===== src/rtl/axon_pkg.sv =====
// Shared definitions for the AXON BRAM write/read address sequencers.
package axon_pkg;

    localparam int DW_DEFAULT             = 16;
    localparam int ADDRESS_LENGTH_DEFAULT = 13;
    localparam int FLAG_PERIOD            = 16;

    typedef enum logic {
        ST_IDLE  = 1'b0,
        ST_WRITE = 1'b1
    } wr_state_e;

    // A zero or oversized request means "a full block".
    function automatic int effective_len(input int len, input int max_count);
        return ((len == 0) || (len > max_count)) ? max_count : len;
    endfunction

endpackage


===== src/rtl/axon_len_counter.sv =====
// Block word counter: effective length latch, post-increment flag and last-word compare.
module axon_len_counter
    import axon_pkg::*;
#(
    parameter int MAX_COUNT = 512,
    parameter int CW        = $clog2(MAX_COUNT) + 1
) (
    input  logic          clk,
    input  logic          rst,
    input  logic          load_i,
    input  logic [CW-1:0] len_i,
    input  logic          inc_i,
    output logic [CW-1:0] count_o,
    output logic          last_o,
    output logic          flag_o
);

    localparam int FW = $clog2(FLAG_PERIOD);

    logic [CW-1:0] count_q, count_d;
    logic [CW-1:0] eff_len_q, eff_len_d;
    logic [CW-1:0] count_inc;

    assign count_inc = count_q + CW'(1);

    always_comb begin
        count_d   = count_q;
        eff_len_d = eff_len_q;
        if (load_i) begin
            count_d   = '0;
            eff_len_d = CW'(effective_len(int'(len_i), MAX_COUNT));
        end else if (inc_i) begin
            count_d = count_inc;
        end
    end

    always_ff @(posedge clk or negedge rst) begin
        if (!rst) begin
            count_q   <= '0;
            eff_len_q <= '0;
        end else begin
            count_q   <= count_d;
            eff_len_q <= eff_len_d;
        end
    end

    // Flags describe the word being accepted now, i.e. the post-increment count.
    assign count_o = count_q;
    assign last_o  = (count_inc == eff_len_q);
    assign flag_o  = (count_inc[FW-1:0] == '0);

endmodule


===== src/rtl/axon_bram_writer.sv =====
// Valid/ready word stream to BRAM port A block writer, with 1-per-16 and done pulses.
// Optional WRITER_CHECKSUM_EN adds a per-block modulo-2^DW sum of committed words.
module axon_bram_writer
    import axon_pkg::*;
#(
    parameter int  DW             = DW_DEFAULT,
    parameter int  ADDRESS_LENGTH = ADDRESS_LENGTH_DEFAULT,
    parameter int  MAX_COUNT      = 512,
    localparam int CW             = $clog2(MAX_COUNT) + 1
) (
    input  logic                      clk,
    input  logic                      rst,
    input  logic                      start,
    input  logic [ADDRESS_LENGTH-1:0] base_addr,
    input  logic [CW-1:0]             len,
    input  logic                      s_valid,
    output logic                      s_ready,
    input  logic [DW-1:0]             s_data,
    output logic                      ena,
    output logic                      wea,
    output logic [ADDRESS_LENGTH-1:0] addra,
    output logic [DW-1:0]             dia,
    output logic                      flag_1per16,
    output logic                      busy,
`ifdef WRITER_CHECKSUM_EN
    output logic [DW-1:0]             checksum,
`endif
    output logic                      done
);

    wr_state_e state_q, state_d;

    logic                      accept_start;
    logic                      hs;
    logic                      last_w;
    logic                      flag_w;
    logic [CW-1:0]             count_w;
    logic [ADDRESS_LENGTH-1:0] base_q, base_d;
    logic [ADDRESS_LENGTH-1:0] addra_q, addra_d;
    logic [DW-1:0]             dia_q, dia_d;
    logic                      wr_q;
    logic                      flag_q;
    logic                      done_q;

    assign s_ready = (state_q == ST_WRITE);
    assign busy    = (state_q == ST_WRITE);
    assign hs      = s_valid & s_ready;

    always_comb begin
        state_d      = state_q;
        accept_start = 1'b0;
        case (state_q)
            ST_IDLE: begin
                if (start) begin
                    state_d      = ST_WRITE;
                    accept_start = 1'b1;
                end
            end
            ST_WRITE: begin
                if (hs && last_w) begin
                    state_d = ST_IDLE;
                end
            end
            default: state_d = ST_IDLE;
        endcase
    end

    axon_len_counter #(
        .MAX_COUNT (MAX_COUNT),
        .CW        (CW)
    ) u_len_counter (
        .clk     (clk),
        .rst     (rst),
        .load_i  (accept_start),
        .len_i   (len),
        .inc_i   (hs),
        .count_o (count_w),
        .last_o  (last_w),
        .flag_o  (flag_w)
    );

    // Address wraps naturally at 2^ADDRESS_LENGTH.
    always_comb begin
        base_d  = accept_start ? base_addr : base_q;
        addra_d = hs ? (base_q + ADDRESS_LENGTH'(count_w)) : addra_q;
        dia_d   = hs ? s_data : dia_q;
    end

    always_ff @(posedge clk or negedge rst) begin
        if (!rst) begin
            state_q <= ST_IDLE;
            base_q  <= '0;
            addra_q <= '0;
            dia_q   <= '0;
            wr_q    <= 1'b0;
            flag_q  <= 1'b0;
            done_q  <= 1'b0;
        end else begin
            state_q <= state_d;
            base_q  <= base_d;
            addra_q <= addra_d;
            dia_q   <= dia_d;
            wr_q    <= hs;
            flag_q  <= hs & flag_w;
            done_q  <= hs & last_w;
        end
    end

    assign ena         = wr_q;
    assign wea         = wr_q;
    assign addra       = addra_q;
    assign dia         = dia_q;
    assign flag_1per16 = flag_q;
    assign done        = done_q;

`ifdef WRITER_CHECKSUM_EN
    logic [DW-1:0] sum_q, sum_d;

    always_comb begin
        sum_d = sum_q;
        if (accept_start) begin
            sum_d = '0;
        end else if (hs) begin
            sum_d = sum_q + s_data;
        end
    end

    always_ff @(posedge clk or negedge rst) begin
        if (!rst) begin
            sum_q <= '0;
        end else begin
            sum_q <= sum_d;
        end
    end

    assign checksum = sum_q;
`endif

endmodule


===== config.mk =====
export PLATFORM = asap7
export DESIGN_NAME = axon_bram_writer
export DESIGN_NICKNAME = d
export VERILOG_FILES = /design/src/rtl/axon_pkg.sv /design/src/rtl/axon_len_counter.sv /design/src/rtl/axon_bram_writer.sv
export SDC_FILE = /design/constraint.sdc
export NUM_CORES = 1
export LEC_CHECK = 0
export BUFFER_PORTS_ARGS = -buffer_cell BUFx2_ASAP7_75t_R
export CORE_MARGIN = 1
export CORE_UTILIZATION = 25
export CORNER = TC
export CTS_CLUSTER_DIAMETER = 40
export DETAILED_ROUTE_END_ITERATION = 10
export PLACE_DENSITY = 0.49
export SLEW_MARGIN = 25
export SYNTH_ARGS = -nofsm -noshare
export SYNTH_HDL_FRONTEND = slang
export SYNTH_SLANG_ARGS = --single-unit

===== constraint.sdc =====
# times in ps, capacitances in fF
create_clock -name clk -period 930 [get_ports clk]
set_input_delay 46.5 -clock clk [delete_from_list [all_inputs] [get_ports clk]]
set_output_delay 46.5 -clock clk [all_outputs]
set_load 10 [all_outputs]

==> results of run 1 <==
[worst register-to-register path, stage by stage, from the launching register on]
cell         delay [ps]
DFFASRHQNx1          82
INVx1                85
NAND2x1              48
BUFx3                65
OR3x1                42
OA21x2               21
AND4x1               31
[cell type report]
type                       instances  area [µm²]
fill                            1042       152.7
sequential                        66       25.02
inverter                          54       2.362
multi-input combinational        240       26.13
clock buffer                      14       1.648
tap                              110       3.208
tie                               66       2.887
clock inverter                     1     0.07290
timing repair buffer              93       7.305
[flip-flops by register name, summed over array words and instances, names as in the netlist]
register	count
ena	1
base_q	13
busy	1
flag_1per16	1
u_len_counter.count_o	10
done	1
addra	13
dia	16
u_len_counter.eff_len_q	10
[cells by family (layout without fill, tap and decap cells)]
group,after synthesis,in the layout
compound gates,102,102
flops,66,66
other cells,1,66
buf+inv,84,162
xor+xnor,34,34
simple gates,97,97
fa+ha+maj,7,7
[stage by stage]
stage | setup WS, ps | area, µm² | hold WS, ps
2_1_floorplan | 593.5 | 58.79 | 25.34
3_3_place_gp | 543.3 | 65.39 | 59.06
3_5_place_dp | 538.1 | 65.39 | 59.39
4_1_cts | 534.2 | 67.62 | 0.5240
5_1_grt | 515.6 | 68.63 | 7.225
6_report | 538.1 | 68.63 | 9.443
[routing by layer]
| layer | routed length, µm | share of wire |
|---|---|---|
| M7 | 0 | 0 |
| M6 | 0 | 0 |
| M5 | 22 | 0.020 |
| M4 | 94 | 0.084 |
| M3 | 512 | 0.46 |
| M2 | 486 | 0.44 |
[path summary, 6_finish.rpt]
kind / endpoint / slack [ps] / depth (start not counted)
min in group asynchronous: dia[12] / 20 / 4
max in group asynchronous: u_len_counter.eff_len_q[9] / 824 / 6
setup / recovery: addra[10] / 538 / 6
hold / removal: busy / 9 / 3
hold reg to reg: addra[0] / 58 / 1
setup reg to reg: addra[10] / 538 / 6
[cell usage after synthesis (all sizes together)]
cell type and n:
OA31 1, INV 54, OR3 6, NAND2 7, OR2 7, AND2 10
OAI21 7, AND4 5, XOR2 10, AOI22 1, DFFASRHQN 66, OA211 2
AOI211 2, AND3 39, OR5 2, OA21 14, OAI22 4, OA221 1
XNOR2 24, OR4 4, FA 1, AOI21 5, TIEHI 1, NAND3 1
NOR2 15, AO21 61, MAJ 6, BUF 30, AO31 1, AO211 1
OA22 2, NOR3 1
[repair_timing]
item	4_1_cts	5_1_grt
endpoints found under the hold margin	7	6
hold buffers	7	5
endpoints found under the setup margin	0	0
[report_power, final]
group          switching (mW)  total (mW)  internal, mW
registers              0.0269       0.130         0.103
clock network          0.0280      0.0603        0.0324
logic                   0.104       0.201        0.0970
total                   0.159       0.391         0.232
==> impl_metrics.toml, run 1 <==
[route]
drt.antenna.violating_nets = 0
wl_per_cell_um = 1.733
drt_iter0_drc = 55
routed_wl_mm = 1.116
vias_per_cell = 5.874
route.detailed.drc = 0
num_vias = 3783
dr.pass1.iters = 4

[yosys]
synthSimpleGateAreaFrac = 0.1603
yosysWarnings = 1
synth_compound_area_frac = 0.1910
ys_ff_latch = 66
synthAdderAreaFrac = 0.01772
yosysSeqAreaShare = 0.4472
synth.distinct_cells = 38
synth.area.top_cells = "DFFASRHQNx1 45%, AO21x1 9.5%, XNOR2x2 6.3%, AND3x1 6.1%, INVx1 4.2%"
syn_inst = 391
syn-cell-area_um2 = 55.94
synth_top_area_frac = 0.4472
synth_comb_area_leader = "compound AO/OA/AOI/OAI gates"
synthXorXnorAreaFrac = 0.09799
avgSynthCellArea_um2 = 0.1431
synth_top_area_cell = "DFFASRHQNx1"

[worst_hold_path]
hold_path_class = "in -> reg"
worstHoldStart = "start"

[setup_path]
crit_start = "busy"
path_cells = "INVx1, NAND2x1, BUFx3, OR3x1, OA21x2, AND4x1"
critPathArrivalTime_ps = 436
slowest_stage = "INVx1"
end_kind = "flip-flop"
crit_buf_inv = 2
critPathRequiredTime_ps = 974
crit_fanout = 41
path_delay_family = "buffers and inverters"
critPathKind = "reg -> reg"
regToRegStartpoint = "busy"
slowest_delay_ps = 85
start_kind = "flip-flop"

[die]
initial_core_util = 0.2528
fp.coreArea_um2 = 221.3
num_rows = 55
ios = 78
dieArea_um2 = 287.6
die_width_um = 16.96
fp.dieH_um = 16.96

[placed_design]
place_congestion = 0.5318
port_buffers = 77
place_hpwl_um = 823
dp.cells = 615

[power]
ir_drop_v = 0.001160
power_leakage_nw = 47.89
power_density_mw_per_mm2 = 5701
total_power_mw = 0.3913

[timing]
tightestPinTransition_ps = 198.8
fin_crit_ps = 391.9
max_freq_ghz = 2.552
fin_crit_sh = 0.4214
finalSetupViolations = 0
clock_skew_ps = 4.359
tns_ps = 0
rsz0062_at_grt = "false"
drv_slew = 0
slew_headroom = 0.3788
final_hold_viol_count = 0

[grt]
grt_max_degree = 67
top_usage_layer = "M2"
globalRouteTotalUtil = 0.04875
grt_pass1_vias = 3597
grt_overflow = 0
gr-usage-m3 = 0.09069
grt_pass1_wl_mm = 1.774
m2_usage = 0.1142
m4_usage = 0.02214

[layout]
instances_no_fill = 644
insertedDiodeCount = 0
nNetsFinal = 574
layout-drive-gt1-share = 0.3464
syn2layout_area_growth_pct = 22.68
final_core_util = 0.3101
most-common-layout-cells = "91 x BUFx2, 66 x DFFASRHQNx1, 66 x TIEHIx1, 61 x AO21x1, 54 x INVx1"
final_common_cell = "BUFx2"

[clocking]
postCtsSetupBuffers = 0
cts_tree = "built"
clock_latency_ps = 63
root_buffer = "BUFx4"
cts.reportedPaths.clkPinSlew_ps = 21
cts_buffers = 9
clockBufferDepth = 2
cts.sinks = 66
htreeDepth = 3
ctsResizeCount = 0

[run_status]
status = "finished clean"

[run]
drv_cap = 0
No activity file was read; power rests on OpenSTA's default activity.
==> inputs of run 2 (changes only) <==
--- a/config.mk
+++ b/config.mk
@@ -11,7 +11,7 @@
 export CORNER = TC
 export CTS_CLUSTER_DIAMETER = 40
 export DETAILED_ROUTE_END_ITERATION = 10
-export PLACE_DENSITY = 0.49
+export PLACE_DENSITY = 0.5
 export SLEW_MARGIN = 25
 export SYNTH_ARGS = -nofsm -noshare
 export SYNTH_HDL_FRONTEND = slang
==> constraint.sdc (replaced) <==
# times in ps, capacitances in fF
create_clock -name clk -period 360 [get_ports clk]
set_input_delay 18 -clock clk [delete_from_list [all_inputs] [get_ports clk]]
set_output_delay 18 -clock clk [all_outputs]
set_load 10 [all_outputs]
==> impl_metrics.toml, run 2 (synthesis gave the netlist of run 1 again) <==
[grt]
grt_pass1_vias = 3780
grt_pass1_wl_mm = 1.871
globalRouteTotalUtil = 0.05155
grt_overflow = 0
grt_max_degree = 42

[worst_hold_path]
hold_path_class = "in -> reg"

[placed_design]
post_dp_cell_area_um2 = 66.50
place_hpwl_um = 891.9
place_congestion = 0.5318
port_buffers = 77
dp.cells = 627

[setup_path]
critPathArrivalTime_ps = 388
end_kind = "flip-flop"
path_cells = "INVx1, FAx1, MAJx2, OA221x2, OR3x1, OA211x2, XNOR2x2, OA21x2"
slowest_stage = "DFFASRHQNx1"
critPathRequiredTime_ps = 405
crit_fanout = 3
start_kind = "flip-flop"
critPathKind = "reg -> reg"
slowest_delay_ps = 70

[layout]
instances_no_fill = 696
nNetsFinal = 626
final_common_cell = "BUFx2"
final_core_util = 0.3271
layout-drive-gt1-share = 0.4044
most-common-layout-cells = "132 x BUFx2, 66 x DFFASRHQNx1, 66 x TIEHIx1, 61 x AO21x1, 54 x INVx1"
insertedDiodeCount = 0
syn2layout_area_growth_pct = 29.40
largest_reg_flops = 16
design_area_um2 = 72.39

[route]
wl_per_cell_um = 1.716
wl_m3_um = 556
wl_m4_um = 103
drt-m2-wl_um = 509
dr.max_layer_used = "M5"
num_vias = 4033
drt_iter0_drc = 53
drt.antenna.violating_nets = 0
routed_wl_mm = 1.194
dr.pass1.iters = 3
vias_per_cell = 5.795
route.detailed.drc = 0

[die]
num_rows = 55
dieArea_um2 = 287.6
fp.dieH_um = 16.96
die_width_um = 16.96
initial_core_util = 0.2528
fp.coreArea_um2 = 221.3
ios = 78

[clocking]
cts.sinks = 66
cts_hold_buf = 54
postCtsSetupBuffers = 0
cts.reportedPaths.clkPinSlew_ps = 22
root_buffer = "BUFx4"
cts_buffers = 9
ctsResizeCount = 0
clockBufferDepth = 2
htreeDepth = 3
clock_latency_ps = 63
cts_tree = "built"

[timing]
rsz0062_at_grt = "false"
drv_slew = 0
slew_headroom = 0.5778
clock_skew_ps = 4.374
fin_crit_ps = 342.8
max_freq_ghz = 2.918
finalSetupViolations = 0
tightestPinTransition_ps = 135.1
final_hold_viol_count = 0
fin_crit_sh = 0.9521
tns_ps = 0

[power]
ir_drop_v = 0.003081
power_density_mw_per_mm2 = 14510
power_leakage_nw = 52.10

[run]
drv_cap = 0

[run_status]
status = "finished clean"
## run 2: cell count changes in the layout (fill, tap and decap cells not counted)
cell	before	now
BUFx3	2	13
BUFx6f	0	1
BUFx16f	2	0
BUFx2	91	132
BUFx8	1	2
INVx3	1	0
BUFx10	2	3
## run 2: final cells by class
cell class | count | area, µm²
Inverter | 54 | 2.362
Multi-Input combinational cell | 240 | 26.13
Tap cell | 110 | 3.208
Sequential cell | 66 | 25.02
Clock buffer | 15 | 1.954
Tie cell | 66 | 2.887
Timing Repair Buffer | 145 | 10.83
Fill cell | 1062 | 148.9
## run 2: worst max-delay path, delay by kind of cell, from the launching register on
kind / cells / cell delay (ps)
flip-flops: 1 / 70
AO/OA/AOI/OAI: 3 / 97
AND/OR/NAND/NOR: 1 / 27
buffers and inverters: 1 / 27
XOR/XNOR: 1 / 31
adder cells (fa/ha/maj): 2 / 72
## run 2: final timing paths
check	startpoint	to	slack, ps	depth (start not counted)
worst min-delay path	base_addr[1]	base_q[1]	5	4
worst max-delay path	base_q[1]	addra[8]	17	8
max in group asynchronous	rst	dia[1]	260	5
worst min register to register	addra[0]	addra[0]	58	1
min in group asynchronous	rst	flag_1per16	13	4
worst max register to register	base_q[1]	addra[8]	17	8
## run 2: metal layers
layer | global-route usage | vias up
M4 | 0.01939 | 31
M7 | 0 | -
M1 | - | 1597
M3 | 0.09912 | 192
M2 | 0.1206 | 2213
M5 | 0.01368 | 0
M6 | 0 | 0
## run 2: per-stage QoR
stage | hold WS (ps) | total power, mW | worst slack [ps]
floorplan | -3.163 | 0.7978 | 23.45
global placement | 42.73 | 0.8726 | 27.82
detailed placement | 43.04 | 0.8768 | 22.58
CTS | 2.104 | 1.059 | 18.36
global route | 0.5135 | 1.089 | 5.405
finish | 4.815 | 1.050 | 17.25
## run 2: power breakdown
group          internal, mW  switching (mW)
clock                 0.101          0.0727
combinational         0.266           0.294
sequential            0.266          0.0509
==> inputs of run 3 (changes only) <==
--- a/config.mk
+++ b/config.mk
@@ -15,4 +15,6 @@
 export SLEW_MARGIN = 25
 export SYNTH_ARGS = -nofsm -noshare
 export SYNTH_HDL_FRONTEND = slang
+export SYNTH_HIERARCHICAL = 1
+export SYNTH_MINIMUM_KEEP_SIZE = 0
 export SYNTH_SLANG_ARGS = --single-unit
==> impl_metrics.toml, run 3 <==
[route]
drt.antenna.violating_nets = 0
drt_iter0_drc = 115
dr.pass1.iters = 3
num_vias = 4433
vias_per_cell = 5.787
routed_wl_mm = 1.302
route.detailed.drc = 0
wl_per_cell_um = 1.700

[yosys]
synth_top_area_cell = "DFFASRHQNx1"
synth.area.top_cells = "DFFASRHQNx1 42%, AO21x1 8.5%, INVx1 5.4%, AND3x1 5.2%, XNOR2x2 3.8%"
synth_comb_area_leader = "compound AO/OA/AOI/OAI gates"
ys_ff_latch = 66
ys.flop_type = "DFFASRHQNx1"
avgSynthCellArea_um2 = 0.1383
synth.distinct_cells = 46
synthAdderAreaFrac = 0.007917
yosysWarnings = 33
synthSimpleGateAreaFrac = 0.1999
yosysSeqAreaShare = 0.4245
synthTopCellsByCount = "73 x INVx1, 66 x DFFASRHQNx1, 57 x AO21x1"
synth.most_common_cell = "INVx1"
synth_top_area_frac = 0.4245
syn-cell-area_um2 = 58.93
syn_inst = 426
synthXorXnorAreaFrac = 0.07546
synth_compound_area_frac = 0.2056
async_flop_share = 1.000

[grt]
m4_usage = 0.02206
m2_usage = 0.1229
grt_pass1_vias = 4265
grt_overflow = 0
gr-usage-m3 = 0.1052
grt_pass1_wl_mm = 2.069
globalRouteTotalUtil = 0.05342
grt_max_degree = 37
top_usage_layer = "M2"

[setup_path]
critPathRequiredTime_ps = 406
critPathKind = "reg -> reg"
rrSetupSlack_ps = 23
start_kind = "flip-flop"
slowest_stage = "DFFASRHQNx1"
crit_fanout = 8
critPathArrivalTime_ps = 383
end_kind = "flip-flop"
path_cells = "OR4x1, OA31x2, OA21x2, OA221x2, AND5x2, AND3x1, AOI21x1"
slowest_delay_ps = 84

[timing]
rsz0062_at_grt = "false"
max_freq_ghz = 2.966
fin_crit_ps = 337.1
tns_ps = 0
final_hold_viol_count = 0
slew_headroom = 0.5328
finalSetupViolations = 0
fin_crit_sh = 0.9365
drv_slew = 0
clock_skew_ps = 3.715
tightestPinTransition_ps = 149.5

[placed_design]
place_congestion = 0.5751
port_buffers = 77
place_hpwl_um = 968.9

[die]
die_width_um = 17.35
fp.coreArea_um2 = 231.1
ios = 78
initial_core_util = 0.2550
fp.dieH_um = 17.35
dieArea_um2 = 301.1
num_rows = 56

[clocking]
clock_latency_ps = 64
cts_buffers = 9
cts_tree = "built"
ctsResizeCount = 0
cts.sinks = 66
htreeDepth = 3
cts.reportedPaths.clkPinSlew_ps = 23
root_buffer = "BUFx4"
clockBufferDepth = 2

[power]
power_density_mw_per_mm2 = 12880
ir_drop_v = 0.002834
power_leakage_nw = 55.13

[layout]
nNetsFinal = 693
layout-drive-gt1-share = 0.4098
syn2layout_area_growth_pct = 31.97
insertedDiodeCount = 0
most-common-layout-cells = "156 x BUFx2, 73 x INVx1, 66 x DFFASRHQNx1, 66 x TIEHIx1, 57 x AO21x1"
final_common_cell = "BUFx2"
final_core_util = 0.3366
largest_reg_flops = 16

[run_status]
status = "finished clean"

[worst_hold_path]
hold_path_class = "in -> reg"

[run]
drv_cap = 0
[run 3: cell count changes after synthesis, moves of 5 or more]
cell / previous run / this run
AND2x2: 9 / 21
XOR2x2: 10 / 5
OA21x2: 14 / 7
BUFx2: 26 / 14
INVx1: 54 / 73
XNOR2x2: 22 / 14
OR3x1: 6 / 11
OR2x2: 6 / 12
XNOR2x1: 2 / 8
OA211x2: 2 / 7
BUFx3: 1 / 6
AOI211x1: 2 / 7
[run 3: power breakdown]
part / internal, mW / leakage (nW) / switching, mW
Sequential: 0.242 / 11.7 / 0.0327
Combinational: 0.249 / 41.0 / 0.308
Clock: 0.0852 / 2.43 / 0.0844
[run 3: layout make-up]
type                            instances  area [µm²]
Fill cell                            1135       153.3
Multi-Input combinational cell        262       28.81
Sequential cell                        66       25.02
Timing Repair Buffer                  169       12.57
Inverter                               75       3.324
Tap cell                              112       3.266
Tie cell                               66       2.887
Clock buffer                           12       1.531
Clock inverter                          4      0.3645
[run 3: kinds of logic after synthesis]
logic type	Yosys count
buffers and inverters	96
other	2
and+or+nand+nor	125
DFF	66
xor gates and xnor gates	27
adders and majority gates	3
AOI/OAI and AO/OA	107
[run 3: per-layer routing]
metal	wire, µm	up-vias
M5	24	0
M6	0	0
M3	627	161
M4	90	32
M2	560	2460
M7	0	-
M1	-	1780
[run 3: timing repair]
item | 4_1_cts | 5_1_grt
endpoints found under the setup margin | 0 | 0
endpoints found under the hold margin | 71 | 7
hold buffers | 72 | 7
setup buffers | 0 | 0
[run 3: stage by stage]
stage,power [mW],area [µm²],cells,setup WS (ps),hold WS (ps)
floorplan,0.7396,61.73,490,24.42,-3.163
global placement,0.8220,70.12,671,33.64,42.47
detailed placement,0.8258,70.12,671,23.65,42.87
CTS,1.008,77.26,759,24.61,0.1296
global route,1.040,77.77,766,16.66,0.1629
finish,1.002,77.77,766,22.86,4.094
[run 3: worst max-delay path, delay by kind of cell, from the launching register on]
kind,cells,cell delay (ps)
flip-flops,1,84
AO/OA/AOI/OAI,4,111
AND/OR/NAND/NOR,3,123
[run 3: final timing paths]
path / start / endpoint / depth (start not counted)
hold / removal: len[4] / u_len_counter/eff_len_q[4] / 4
setup reg to reg: u_len_counter/count_o[2] / busy / 7
min in group asynchronous: rst / u_len_counter/count_o[5] / 4
max in group asynchronous: rst / u_len_counter/eff_len_q[6] / 4
setup / recovery: u_len_counter/count_o[2] / busy / 7
hold reg to reg: busy / busy / 1
